$ cat src/rtl/frame_mem_arbiter.sv
// Read/write arbiter sharing one single-port frame SRAM between a display reader and an input writer.
// Optional build macro FMA_STARVE_GUARD_EN: a write starved for STARVE_LIMIT cycles wins one cycle.
module frame_mem_arbiter #(
  parameter int DATA_WIDTH   = 96,
  parameter int ADDR_DEPTH   = 512*512/4,
  parameter int ADDR_WIDTH   = $clog2(ADDR_DEPTH),
  parameter int STARVE_LIMIT = 8
) (
  input  logic                  i_clk,
  input  logic                  rst_n,
  input  logic                  i_ren,
  input  logic [ADDR_WIDTH-1:0] i_raddr,
  output logic                  o_rgnt,
  output logic                  o_rvalid,
  output logic [DATA_WIDTH-1:0] o_rdata,
  input  logic                  i_wvalid,
  input  logic [ADDR_WIDTH-1:0] i_waddr,
  input  logic [DATA_WIDTH-1:0] i_wdata,
  output logic                  o_wready,
  output logic                  o_mem_cs,
  output logic                  o_mem_we,
  output logic [ADDR_WIDTH-1:0] o_mem_addr,
  output logic [DATA_WIDTH-1:0] o_mem_wdata,
  input  logic [DATA_WIDTH-1:0] i_mem_rdata,
  output logic [1:0]            o_dbg_state,
  output logic [7:0]            o_dbg_wcnt
);

  // Handshake: a request (i_ren / i_wvalid) is accepted in the cycle its grant
  // (o_rgnt / o_wready) is 1; until then the requester holds request, address and
  // data stable, and nothing of an ungranted request is captured here.

  typedef enum logic [1:0] {
    S_IDLE = 2'd0,
    S_RD   = 2'd1,
    S_WR   = 2'd2
  } state_t;

  localparam logic [7:0] STARVE_LIM8 = 8'(STARVE_LIMIT);

  state_t                state_q, state_d;
  logic [7:0]            wcnt_q, wcnt_d;
  logic [ADDR_WIDTH-1:0] addr_q, addr_d;
  logic [DATA_WIDTH-1:0] wdata_q, wdata_d;
  logic                  rvalid_q, rvalid_d;
  logic                  force_wr;
  logic                  rgnt;
  logic                  wgnt;

  always_comb begin
    force_wr = 1'b0;
`ifdef FMA_STARVE_GUARD_EN
    force_wr = (wcnt_q == STARVE_LIM8);
`endif
    // Grants are held low while reset is asserted so nothing is accepted then.
    rgnt = rst_n & i_ren & ~(force_wr & i_wvalid);
    wgnt = rst_n & i_wvalid & (~i_ren | force_wr);
  end

  always_comb begin
    state_d  = S_IDLE;
    addr_d   = addr_q;
    wdata_d  = wdata_q;
    rvalid_d = (state_q == S_RD);
    wcnt_d   = wcnt_q;
    if (rgnt) begin
      state_d = S_RD;
      addr_d  = i_raddr;
    end else if (wgnt) begin
      state_d = S_WR;
      addr_d  = i_waddr;
      wdata_d = i_wdata;
    end
    if (!i_wvalid || wgnt) begin
      wcnt_d = 8'd0;
    end else if (wcnt_q < STARVE_LIM8) begin
      wcnt_d = wcnt_q + 8'd1;
    end
  end

  always_ff @(posedge i_clk or negedge rst_n) begin
    if (!rst_n) begin
      state_q  <= S_IDLE;
      wcnt_q   <= 8'd0;
      addr_q   <= '0;
      wdata_q  <= '0;
      rvalid_q <= 1'b0;
    end else begin
      state_q  <= state_d;
      wcnt_q   <= wcnt_d;
      addr_q   <= addr_d;
      wdata_q  <= wdata_d;
      rvalid_q <= rvalid_d;
    end
  end

  // The SRAM returns data one cycle after a read is issued, so o_rdata is a wire.
  assign o_rgnt      = rgnt;
  assign o_wready    = wgnt;
  assign o_mem_cs    = (state_q != S_IDLE);
  assign o_mem_we    = (state_q == S_WR);
  assign o_mem_addr  = addr_q;
  assign o_mem_wdata = wdata_q;
  assign o_rvalid    = rvalid_q;
  assign o_rdata     = i_mem_rdata;
  assign o_dbg_state = state_q;
  assign o_dbg_wcnt  = wcnt_q;

endmodule

$ cat config.mk
export PLATFORM = asap7
export DESIGN_NAME = frame_mem_arbiter
export DESIGN_NICKNAME = d
export VERILOG_FILES = /design/src/rtl/frame_mem_arbiter.sv
export SDC_FILE = /design/constraint.sdc
export NUM_CORES = 1
export LEC_CHECK = 0
export BUFFER_PORTS_ARGS = -buffer_cell BUFx4_ASAP7_75t_R
export CAP_MARGIN = 20
export CELL_PAD_IN_SITES_DETAIL_PLACEMENT = 1
export CELL_PAD_IN_SITES_GLOBAL_PLACEMENT = 1
export CORE_MARGIN = 1.2
export CORE_UTILIZATION = 29
export CORNER = WC
export DETAILED_ROUTE_END_ITERATION = 16
export HOLD_SLACK_MARGIN = 2.0
export PLACE_DENSITY_LB_ADDON = 0.12
export SYNTH_ARGS = -nofsm -noshare
export SYNTH_HDL_FRONTEND = slang
export SYNTH_SLANG_ARGS = --single-unit
$ cat constraint.sdc
# times in ps, capacitances in fF
create_clock -name i_clk -period 240 [get_ports i_clk]
set_input_delay 48 -clock i_clk [delete_from_list [all_inputs] [get_ports i_clk]]
set_output_delay 48 -clock i_clk [all_outputs]
set_load 3 [all_outputs]
Word level (Yosys, flattened, before mapping)
Cells that the tools add are included.
{ "totals": {"inputBits": 228, "regBits": 123, "output_inout_bits": 223, "wordCells": 26} }
{ "classes": {"n_eq_ne": 2, "n_addsub": 1, "order_cmp": 1, "reduce_logical": 6, "bitwise_logic": 5, "muxes": 6} }
{ "op_table": {"columns": ["op", "n"], "rows": [
  ["$mux 16", 2],
  ["$mux 8", 2],
  ["$add 8x1->8 const B", 1],
  ["$lt 8x4->1 const B", 1],
  ["$reduce_bool 2->1", 3],
  ["$mux 2", 2],
  ["$and 1x1->1", 3],
  ["$eq 2x1->1 const B", 1],
  ["$eq 2x2->1 const B", 1],
  ["$not 1->1", 2],
  ["$reduce_and 2->1", 1],
  ["$logic_not 1->1", 1],
  ["$logic_or 1x1->1", 1]
]} }

Depth between registers and ports, before layout
Gate-level depths: netlist of the first run.
{ "depth": {"ltp_word": 4, "depth_mapped": 5} }

Worst setup path after synthesis of the first run
No wires, ideal clock.
{ "synth_timing": {"path_type": "register to register", "startpoint": "register wcnt_q[6], in the netlist o_dbg_wcnt[6]", "endpoint": "register wcnt_q[1], in the netlist o_dbg_wcnt[1]", "stages_incl_launch_ff": 4, "synth_period_minus_slack_ps": 276.8, "setup_time_ps": 35.5, "slack_ps": -36.8, "t_arrival_ps": 241.4, "path_cell_list": "DFFASRHQNx1 AND5x1 AO21x1 AND3x1"} }
{ "synth_between": {"elab_chain_len": 2} }
{ "synth_rtl": {"columns": ["element", "line", "rtl"], "rows": [
  ["start, declared", "42", "logic [7:0] wcnt_q, wcnt_d;"],
  ["start signal, assigned", "90", "wcnt_q <= wcnt_d;"],
  ["$lt 8x4->1", "76", "end else if (wcnt_q < STARVE_LIM8) begin"],
  ["$reduce_bool 2->1 (no line)", null, null]
]} }
Every way passes these cells.
A chain may end at the register's enable or synchronous reset.

Worst setup path in the final report of the first run
{ "layout_timing": {"startpoint": "register state_q[1], in the netlist o_dbg_state[1]", "endpoint": "output port o_mem_we"} }
{ "layout_between": {"elab_chain_len": 1} }
{ "layout_rtl": {"columns": ["element", "line", "rtl"], "rows": [
  ["start, declared", "41", "state_t state_q, state_d;"],
  ["start signal, assigned", "89", "state_q <= state_d;"],
  ["$eq 2x2->1", "101", "assign o_mem_we = (state_q == S_WR);"],
  ["end, declared", "21", "output logic o_mem_we,"]
]} }
Every way passes these cells.

==> results of run 1 <==
-- repair_timing --
item,CTS,global route
endpoints found under the hold margin,225,71
setup buffers,106,62
hold buffers,158,11
setup endpoints to repair,131,160
pin swaps,5,8
gates resized for setup,304,101
-- registers in the layout, summed over array words and instances, names as in the netlist --
| name | count |
|---|---|
| o_dbg_wcnt | 8 |
| o_mem_wdata | 96 |
| o_dbg_state | 2 |
| o_mem_addr | 16 |
| o_rvalid | 1 |
-- routing by layer --
layer	global-route usage, %	vias to the layer above
M7	0	-
M3	16.8	507
M1	-	3134
M5	2.60	72
M6	1.19	0
M4	5.06	241
M2	19.3	4539
-- per-stage QoR --
| step | total power [mW] | TNS (ps) |
|---|---|---|
| after floorplan | 0.767 | -243 |
| after global placement | 0.940 | -7284 |
| after detailed placement | 0.940 | -7371 |
| after CTS | 1.60 | -10872 |
| after global routing | 1.70 | -12100 |
| final | 1.63 | -10171 |
-- cells in the mapped netlist (7+ instances only) --
master	n	area share, %
INVx1	124	6.1
DFFASRHQNx1	123	53
BUFx2	121	10
AND4x1	94	11
AO21x1	94	9.3
NOR2x1	17	1.7
AO221x1	16	2.6
BUFx3	9	0.89
AND2x2	8	0.79
BUFx12f	8	2.4
OA21x2	7	0.81
-- layout make-up --
cell class / count / area [um2] / share of cell area, %
tie: 123 / 5.38 / 3.50
timing repair buffer: 622 / 61.3 / 39.9
clock buffer: 20 / 3.72 / 2.42
clock inverter: 12 / 1.11 / 0.721
sequential: 123 / 46.6 / 30.4
tap: 128 / 3.73 / 2.43
inverter: 127 / 7.07 / 4.60
multi-input combinational: 248 / 24.7 / 16.1
-- report_power, final --
group / switching [mW] / internal (mW) / leakage (nW) / total, mW
combinational: 0.272 / 0.372 / 1570 / 0.646
clock: 0.219 / 0.271 / 94.1 / 0.490
sequential: 0.0338 / 0.464 / 279 / 0.498
total: 0.526 / 1.11 / 1940 / 1.63
-- cell usage in the layout (no fill, tap or decap) --
master	instances
AND2x2	6
AND2x4	2
AND3x1	3
AND4x1	94
AND5x2	1
AO21x1	94
AO221x1	16
AOI21x1	1
BUFx10	17
BUFx12f	2
BUFx2	298
BUFx3	39
BUFx4	130
BUFx4f	1
BUFx5	4
BUFx6f	151
DFFASRHQNx1	123
INVx1	37
INVx11	1
INVx2	84
INVx3	8
INVx4	4
INVx5	3
INVx6	2
NAND2x1	2
NOR2x1	15
NOR2x2	2
OA21x2	7
OR3x2	1
OR4x1	3
TIEHIx1	123
XNOR2x2	1
-- worst max-delay path: cells and delay by family, from the launching register on --
kind,cells,cell delay [ps]
simple gates,1,35
flops,1,112
buf+inv,2,55
-- kinds of logic after synthesis --
group,Yosys count,share of synthesized area [%]
AOI/OAI and AO/OA,118,12.8
xor gates and xnor gates,1,0.181
buffers and inverters,268,20.0
DFF,123,52.6
other,1,0.0493
and+or+nand+nor,129,14.4
-- worst paths after layout --
| path | endpoint | slack [ps] | cells past startpoint |
|---|---|---|---|
| worst min-delay path | o_mem_wdata[93] | 9 | 3 |
| worst min register to register | o_mem_wdata[12] | 105 | 2 |
| worst max-delay path | o_mem_we | -132 | 3 |
| max in group asynchronous | o_mem_wdata[17] | 88 | 6 |
| min in group asynchronous | o_mem_wdata[36] | 15 | 4 |
| worst max register to register | o_dbg_wcnt[2] | -57 | 4 |
==> metrics.md, run 1 <==
| Metric | Value |
|---|---|
| Fillcell total | `2,112` |
| DR WL M4 | `369 um` |
| Initial Util | `slightly below 30%` |
| Max VDD drop | `roughly 3400 uV` |
| Die Ht | `19.9 um` |
| WL/cell | `~2.2 um` |
| Core footprint | `300 um2` |
| Detail Route M3 WL | `about 1300 um` |
| DP Cell Count | `roughly 1,100` |
| Worst EP required | `192 ps` |
| Warnings from Yosys | `1` |
| Final core utilization | `51.1%` |
| # DRC | `0` |
| Clock slew at reported path FFs | `22 ps` |
| Clk sinks | `between 100 and 150` |
| Status | `finished with violations` |
| Setup violators final | `between 100 and 150` |
| Final net count | `~1,500` |
| Routed WL | `3080 um` |
| Final weighted congestion in routability-driven placement | `0.543` |
| First-pass GRT wire length | `4470 um` |
| Htree depth | `4` |
| Drt pass-1 iters | `4` |
| Total of max-cap violations | `0` |
| Fin crit period | `about 370 ps` |
| Async set or reset register ratio after synthesis | `100%` |
| Slowest stage cell, crit path | `DFFASRHQNx1` |
| Setup crit start kind | `flip-flop` |
| Cell Pwr Density | `10,600 mW/mm2` |
| Worst Setup SP | `o_dbg_state[1]` |
| Post-synthesis sequential area ratio | `52.6%` |
| Non-Filler Instances | `1,403` |
| Worst Setup End Kind | `output port` |
| Routed Antenna Nets | `0` |
| Highest Clock Rate | `~2700 MHz` |
| Max Slew Vio Count | `0` |
| Leakage | `1940 nW` |
| Period utilization | `155%` |
| Final Cell Area | `between 150 and 200 um2` |
| CP peak stage delay | `112 ps` |
| Cell count after synthesis | `640` |
| CTS tree | `built` |
| GRT overflow | `0` |
| Critical Path AT | `324 ps` |
| CTS Buf Count | `17` |
| Worst slew margin | `53.9%` |
| Top sig layer | `M6` |
| Min-delay worst type | `input pin to flip-flop` |
| Hold_ws | `between 8 and 9 ps` |
| Worst slew pin tran | `147 ps` |
| Crit Path Max Fanout | `3` |
| Global-route total usage across every layer | `9.04%` |
| Post-Syn Area | `88.6 um2` |
| Clock Root Buffer | `BUFx4` |
| Share of cells above drive strength 1 | `between 50% and 60%` |
| Final setup skew | `8.15 ps` |
| Register bit total from synthesis | `123` |
| DP Area | `118 um2` |
| Crit path cell chain | `INVx1, AND2x2, BUFx6f` |
| HP Start | `i_wdata[93]` |
| Bufs on Longest Clock Path | `2` |
| Syn_area_per_cell | `about 0.14 um2` |
| Reg-to-reg startpoint | `o_dbg_wcnt[6]` |
| RSZ-0062 raised after global routing | `yes` |
| Die width | `19.9 um` |
| N_diodes | `0` |
| Vias | `~8,500` |
| Final HPWL DP | `around 2000 um` |
| Dpl ws | `-69.2 ps` |
| Io pins | `451` |
| M2 wire length | `about 1200 um` |
| Failing checks | `negative setup slack` |
| # rows | `between 60 and 70` |
| PortBufs | `258` |
| Worst-Skew Late Latency | `123 ps` |
| Synthesis-to-layout area growth | `73.3%` |
| Number of global-route vias before repair | `8,276` |
| Ys flop type | `DFFASRHQNx1` |
| Initial DRC Count | `141` |
| Netlist cell types | `22` |
| Largest net degree at the start of global routing | `42` |
| Vias per std cell | `6.05` |
| Final Hold Fails | `0` |
| Final worst slack | `-132 ps` |
| Crit Path Category | `flip-flop to output port` |
| Die area | `395 um2` |
Power figures use the tool's default switching activity.
==> run 2, diff against run 1 <==
- ABC_AREA: unset -> 1
==> run 2 against run 1 <==
The flow still finishes with violations (negative setup slack). Setup slack better by 16 ps. Global-route usage is 0.83 points lower. Worst hold slack worse by 2.3 ps. First-iteration DRC count is 2.8% higher. Largest cell class unchanged.
==> metrics.md, run 2 <==
| Metric | Value |
|---|---|
| Status | `finished with violations` |
| Failing checks | `negative setup slack` |
| Largest net degree at the start of global routing | `62 (+48%)` |
| Dpl ws | `-79.9 ps (-10.8 ps)` |
| Setup_tns | `-10,856 ps (-685 ps)` |
| Final HPWL DP | `1770 um (-12%)` |
| Critical Path AT | `308 ps (-16 ps)` |
| Synthesized-area fraction occupied by and/or/nand/nor cells | `15.2% (+0.79 points)` |
| GRT overflow | `0 (unchanged)` |
| Die Ht | `19.8 um (-0.24%)` |
| Clock Root Buffer | `BUFx4` |
| First-pass GRT wire length | `4070 um (-9.0%)` |
| Synthesis-to-layout area growth | `81.0%` |
| Core footprint | `300 um2 (unchanged)` |
| Warnings from Yosys | `1 (unchanged)` |
| Share of cells above drive strength 1 | `56.9% (-3.0 points)` |
| # rows | `64 (unchanged)` |
| Reg-to-reg endpoint | `o_dbg_wcnt[1]` |
| Number of global-route vias before repair | `8,043 (-2.8%)` |
| Post-synthesis xor/xnor area fraction | `0.182% (+0.00099 points)` |
| Cell taking the most area after synthesis | `DFFASRHQNx1` |
| R2R setup slack | `-50 ps (+7 ps)` |
| Drt pass-1 iters | `4 (unchanged)` |
| Routed WL | `2760 um (-10%)` |
| Final weighted congestion in routability-driven placement | `0.528 (-2.7%)` |
| Netlist cell types | `22 (unchanged)` |
| Ys flop type | `DFFASRHQNx1` |
| Htree depth | `4 (unchanged)` |
| Commonest non-fill, non-tap cell in the layout | `BUFx2` |
| Post-synthesis sequential area ratio | `52.9% (+0.29 points)` |
| Max VDD drop | `3420 uV (+0.53%)` |
| Highest Clock Rate | `2810 MHz (+4.5%)` |
| Total of max-cap violations | `0 (unchanged)` |
| Min-delay worst type | `input pin to async pin` |
| Most frequent cells in the layout | `433 x BUFx2, 133 x BUFx6f, 130 x BUFx4` |
| Post-synthesis adder-cell area fraction | `0% (unchanged)` |
| CP endpoint | `o_mem_cs` |
| N_diodes | `0 (unchanged)` |
| Io pins | `451 (unchanged)` |
| Die width | `19.8 um (-0.24%)` |
| Leakage | `1900 nW (-2.1%)` |
| Reg-to-reg startpoint | `o_dbg_wcnt[4]` |
| M2 wire length | `968 um (-17%)` |
| Routed Antenna Nets | `0 (unchanged)` |
| Top cells by area, synth | `DFFASRHQNx1 53%, NOR2x1 11%, AO21x1 8.6%, BUFx2 8.0%, INVx1 6.3%` |
| Worst EP required | `192 ps (about the same)` |
| Register bit total from synthesis | `123 (unchanged)` |
| Initial Util | `29.3% (-0.16 points)` |
| Most frequent cells after synthesis | `126 x INVx1, 123 x DFFASRHQNx1, 106 x NOR2x1` |
| DP Area | `116 um2 (-1.5%)` |
| Post-Syn Area | `88.2 um2 (-0.54%)` |
| Worst slew pin tran | `223 ps (+75.7 ps)` |
| Period utilization | `149% (-6.7 points)` |
| Final setup skew | `7.83 ps (-0.320 ps)` |
| Die area | `393 um2 (-0.47%)` |
| Tot Pwr | `1.74 mW (+6.4%)` |
| Compound-Gate Fraction of Synth Area | `13.4% (+0.53 points)` |
| CTS tree | `built` |
| Setup violators final | `132 (-11%)` |
| Path depth of the worst reg2reg path | `6 (+2)` |
| Final worst slack | `-116 ps (+16.0 ps)` |
| Worst-Skew Late Latency | `126 ps (+3 ps)` |
| Initial DRC Count | `145 (+2.8%)` |
| Most common cell in the netlist | `INVx1` |
| Worst Setup End Kind | `output port` |
| Bufs on Longest Clock Path | `2 (unchanged)` |
| Final net count | `1,612 (+8.2%)` |
| Vias | `8,223 (-3.2%)` |
| Async set or reset register ratio after synthesis | `100% (unchanged)` |
| CTS Buf Count | `17 (unchanged)` |
| WL/cell | `1.81 um (-17%)` |
| Cell Pwr Density | `10,900 mW/mm2 (+2.4%)` |
| Final Hold Fails | `0 (unchanged)` |
| Clock slew at reported path FFs | `22 ps (about the same)` |
| Yosys top cell area share | `52.9% (+0.29 points)` |
| Global-route total usage across every layer | `8.21% (-0.83 points)` |
| Fin crit period | `356 ps (-16.0 ps)` |
| # DRC | `0 (unchanged)` |
| Crit Path Category | `flip-flop to output port` |
| DR WL M4 | `208 um (-44%)` |
| Cell count after synthesis | `644 (+0.63%)` |
| Max Slew Vio Count | `0 (unchanged)` |
| Final Cell Area | `160 um2 (+3.9%)` |
| Largest family of logic cells by synthesized area | `buffers and inverters` |
| PortBufs | `258 (unchanged)` |
| Setup crit start kind | `flip-flop` |
| Vias per std cell | `5.39 (-11%)` |
| Syn_area_per_cell | `0.137 um2 (-1.2%)` |
| RSZ-0062 raised after global routing | `yes` |
| Clk sinks | `123 (unchanged)` |
| Max reg flops | `96 (unchanged)` |
| Worst Setup SP | `o_dbg_state[0]` |
| Detail Route M3 WL | `1350 um (+0.90%)` |
| Non-Filler Instances | `1,525 (+8.7%)` |
| Worst slew margin | `30.3% (-24 points)` |
| DP Cell Count | `1,063 (-0.094%)` |
| Crit Path Max Fanout | `2 (-1)` |
==> run 2: changes by cell type in the layout (fill, tap and decap cells not counted), moves of 34 or more <==
cell,before,now
AND4x1,94,0
BUFx2,298,433
INVx1,37,103
INVx2,84,20
NAND2x1,2,36
NOR2x1,15,105
==> run 2: worst min-delay path by stage <==
stage,startpoint,slack (ps),end
2_1_floorplan,rst_n,20,o_dbg_state[0]
3_3_place_gp,rst_n,80,o_mem_addr[13]
3_5_place_dp,rst_n,79,o_mem_addr[13]
4_1_cts,i_waddr[4],-39,o_mem_addr[4]
5_1_grt,rst_n,5,o_mem_wdata[75]
6_report,rst_n,7,o_mem_wdata[75]
==> run 2: power breakdown <==
group	total (mW)	switching (mW)	internal [mW]
combinational	0.706	0.290	0.415
sequential	0.518	0.0420	0.476
clock	0.514	0.192	0.322
total	1.74	0.525	1.21
==> run 2: area by class of cell <==
class | instances | area (um2)
Inverter | 126 | 6.01
Timing Repair Buffer | 721 | 66.8
Tie cell | 123 | 5.38
Multi-Input combinational cell | 272 | 25.9
Clock buffer | 28 | 4.84
Tap cell | 128 | 3.73
Clock inverter | 4 | 0.321
Sequential cell | 123 | 46.6
Fill cell | 2162 | 141
==> run 2: worst max-delay path: stages (launching register included) <==
cell and delay [ps]:
DFFASRHQNx1 93, BUFx3 38, NAND2x1 19, BUFx6f 33
==> run 2: timing repair <==
item	in CTS	in global routing
setup buffers	97	77
pin swaps	2	6
endpoints found under the setup margin	133	139
gates resized for setup	291	22
hold endpoints to repair	131	29
hold buffers	239	23
==> run 2: per-stage QoR <==
stage	hold slack, ps	utilization (%)
detailed placement	79.5	38.7
global placement	79.8	38.7
floorplan	19.8	-
finish	6.58	53.1
CTS	-38.8	50.7
global route	4.55	53.1
==> run 2: logic make-up after synthesis <==
logic type                Yosys count
buffers and inverters             248
and+or+nand+nor                   151
DFF                               123
AOI/OAI and AO/OA                 120
xor gates and xnor gates            1
other                               1
==> run 2: metal layers <==
layer  vias up  GRT usage (%)  part of all wire [%]
M2        4280           16.0                    35
M3         402           16.8                    49
M4         304           3.25                   7.5
M5          46           3.71                   7.9
M1        3189              -                     -
M7           -              0                     0
M6           2          0.676                  0.65
==> run 3, diff against run 2 <==
--- a/config.mk
+++ b/config.mk
@@ -9,3 +9,2 @@
 export BUFFER_PORTS_ARGS = -buffer_cell BUFx4_ASAP7_75t_R
-export CAP_MARGIN = 20
 export CELL_PAD_IN_SITES_DETAIL_PLACEMENT = 1
@@ -16,2 +15,3 @@
 export DETAILED_ROUTE_END_ITERATION = 16
+export GPL_TIMING_DRIVEN = 0
 export HOLD_SLACK_MARGIN = 2.0
==> constraint.sdc (replaced) <==
# times in ps, capacitances in fF
create_clock -name i_clk -period 240 [get_ports i_clk]
set_input_delay 24 -clock i_clk [delete_from_list [all_inputs] [get_ports i_clk]]
set_output_delay 24 -clock i_clk [all_outputs]
set_load 3 [all_outputs]
==> run 3 against run 2 <==
Power rose by 7.6%. First-iteration DRC count grew 3.4%. Combinational power increased by 20%. Design area is 18% higher. Register-to-register slack got worse by 22 ps. Sequential power about the same. Sequential share of layout area shrank 4.6 points. The run still ends with negative setup slack unresolved. Critical path type unchanged. Via count is 27% higher.
==> metrics.md, run 3 (synthesis results as in run 2) <==
| Metric | Value |
|---|---|
| Global-route total usage across every layer | `10.4% (+2.1 points)` |
| Hold_ws | `9.23 ps (+2.65 ps)` |
| GRT overflow | `0 (unchanged)` |
| Sw Pwr | `628 uW (+20%)` |
| Clock slew at reported path FFs | `24 ps (+2 ps)` |
| Busiest grt layer | `M3` |
| Commonest non-fill, non-tap cell in the layout | `BUFx2` |
| Fillcell total | `2,426 (+12%)` |
| Core footprint | `300 um2 (unchanged)` |
| Max Slew Vio Count | `0 (unchanged)` |
| M4 usage | `4.92% (+1.7 points)` |
| Internal | `1.24 mW (+2.3%)` |
| Sequential cell area | `46.6 um2 (unchanged)` |
| Status | `finished with violations` |
| Non-Filler Instances | `1,856 (+22%)` |
| M3 Use GR | `21.8% (+5.0 points)` |
| PortBufs | `354 (+37%)` |
| Min-delay worst type | `input pin to async pin` |
| Number of global-route vias before repair | `9,939 (+24%)` |
| Critical Path AT | `311 ps (+2 ps)` |
| Die width | `19.8 um (unchanged)` |
| Crit Path Max Fanout | `2 (unchanged)` |
| Clk pwr share | `27.0% (-2.6 points)` |
| Period utilization | `139% (-9.1 points)` |
| DP Cell Count | `1,250 (+18%)` |
| Worst slew margin | `61.6% (+31 points)` |
| Setup violators final | `141 (+6.8%)` |
| Area of the multi-input gates | `25.9 um2 (+0.11%)` |
| Setup crit start kind | `flip-flop` |
| Final setup skew | `7.30 ps (-0.523 ps)` |
| Largest net degree at the start of global routing | `55 (-11%)` |
| Fin crit period | `335 ps (-21.7 ps)` |
| # rows | `64 (unchanged)` |
| Max reg flops | `96 (unchanged)` |
| Max VDD drop | `4000 uV (+17%)` |
| Switching fraction of total power | `33.6% (+3.4 points)` |
| RSZ-0062 raised after global routing | `yes` |
| Clk sinks | `123 (unchanged)` |
| Final Hold Fails | `0 (unchanged)` |
| Final net count | `1,943 (+21%)` |
| Most frequent cells in the layout | `646 x BUFx2, 231 x BUFx4, 134 x BUFx6f` |
| Dpl ws | `-127 ps (-46.9 ps)` |
| Bufs on Longest Clock Path | `2 (unchanged)` |
| Share of cells above drive strength 1 | `64.9% (+8.0 points)` |
| CTS tree | `built` |
| Worst EP required | `216 ps (+24 ps)` |
| CTS Buf Count | `17 (unchanged)` |
| Io pins | `451 (unchanged)` |
| Leakage | `2360 nW (+24%)` |
| WL/cell | `2.26 um (+25%)` |
| Initial DRC Count | `150 (+3.4%)` |
| Reg-to-reg endpoint | `o_rvalid` |
| M2 usage | `19.6% (+3.5 points)` |
| Path depth of the worst reg2reg path | `7 (+1)` |
| N_diodes | `0 (unchanged)` |
| Failing checks | `negative setup slack` |
| First-pass GRT wire length | `5120 um (+26%)` |
| Htree depth | `4 (unchanged)` |
| Worst Setup End Kind | `output port` |
| Initial Util | `29.3% (unchanged)` |
| Vias | `10,434 (+27%)` |
| Final worst slack | `-94.7 ps (+21.7 ps)` |
| Reg-to-reg startpoint | `o_dbg_state[1]` |
| Vias per std cell | `5.62 (+4.3%)` |
| Crit Path Category | `flip-flop to output port` |
| Comb pwr share | `45.3% (+4.7 points)` |
| # DRC | `0 (unchanged)` |
| Final weighted congestion in routability-driven placement | `0.545 (+3.3%)` |
| Clock Root Buffer | `BUFx4` |
| Total of max-cap violations | `0 (unchanged)` |
| Routed Antenna Nets | `0 (unchanged)` |
| Final core utilization | `62.9% (+9.8 points)` |
| R2R setup slack | `-72 ps (-22 ps)` |
| Drt pass-1 iters | `4 (unchanged)` |
| Final HPWL DP | `2200 um (+24%)` |
| Setup_tns | `-8168 ps (+2688 ps)` |
| Worst slew pin tran | `123 ps (-100 ps)` |
| Flop pwr share | `27.7% (-2.1 points)` |
| Worst-Skew Late Latency | `124 ps (-2 ps)` |
| Die area | `393 um2 (unchanged)` |
| Die Ht | `19.8 um (unchanged)` |
| Highest Clock Rate | `2990 MHz (+6.5%)` |
| Cell Pwr Density | `9900 mW/mm2 (-9.2%)` |
| Routed WL | `4200 um (+52%)` |
| Synthesis-to-layout area growth | `114%` |
[run 3: critical path, cell delays in order (launching register included)]
cell and delay (ps):
DFFASRHQNx1 96, INVx1 34, NOR2x1 24, BUFx6f 33
[run 3: final cells by class]
cell class                      count  area share (%)
Buffer                            120            5.55
Clock buffer                       19            1.93
Clock inverter                     13            1.13
Inverter                          126            3.06
Multi-Input combinational cell    272            13.7
Sequential cell                   123            24.7
Tap cell                          128            1.98
Tie cell                          123            2.85
Timing Repair Buffer              932            45.1
[run 3: layer usage]
| layer | vias to the layer above | wire length, um | share of wire [%] |
|---|---|---|---|
| M3 | 800 | 2140 | 51 |
| M5 | 2 | 287 | 6.8 |
| M4 | 285 | 456 | 11 |
| M7 | - | 0 | 0 |
| M2 | 5496 | 1310 | 31 |
| M6 | 0 | 0 | 0 |
| M1 | 3851 | - | - |
[run 3: power groups by stage]
stage	logic, mW	registers [mW]	clock network, mW
3_5_place_dp	0.546	0.532	0
4_1_cts	0.762	0.514	0.511
2_1_floorplan	0.296	0.527	0
3_3_place_gp	0.541	0.532	0
5_1_grt	0.879	0.523	0.527
6_report	0.847	0.519	0.505
[run 3: worst max path at each step]
| stage | slack [ps] | end | startpoint | depth (start not counted) |
|---|---|---|---|---|
| floorplan | -49 | o_dbg_wcnt[0] | o_dbg_wcnt[7] | 5 |
| global placement | -326 | o_mem_addr[5] | rst_n | 5 |
| detailed placement | -127 | o_mem_addr[13] | rst_n | 7 |
| CTS | -97 | o_mem_cs | o_dbg_state[0] | 3 |
| global route | -110 | o_mem_we | o_dbg_state[0] | 3 |
| finish | -95 | o_mem_we | o_dbg_state[0] | 3 |
[run 3: through the flow]
step | total power, mW | instance area (um2)
after floorplan | 0.823 | 93.5
after global placement | 1.07 | 133
after detailed placement | 1.08 | 134
after CTS | 1.79 | 176
after global routing | 1.93 | 189
final | 1.87 | 189
[run 3: timing repair]
| item | CTS | global route |
|---|---|---|
| pin swaps | 7 | 9 |
| setup buffers | 117 | 69 |
| endpoints found under the hold margin | 243 | 122 |
| cloned | 4 | 1 |
| gates resized for setup | 281 | 29 |
| setup endpoints to repair | 140 | 246 |
| hold buffers | 281 | 114 |
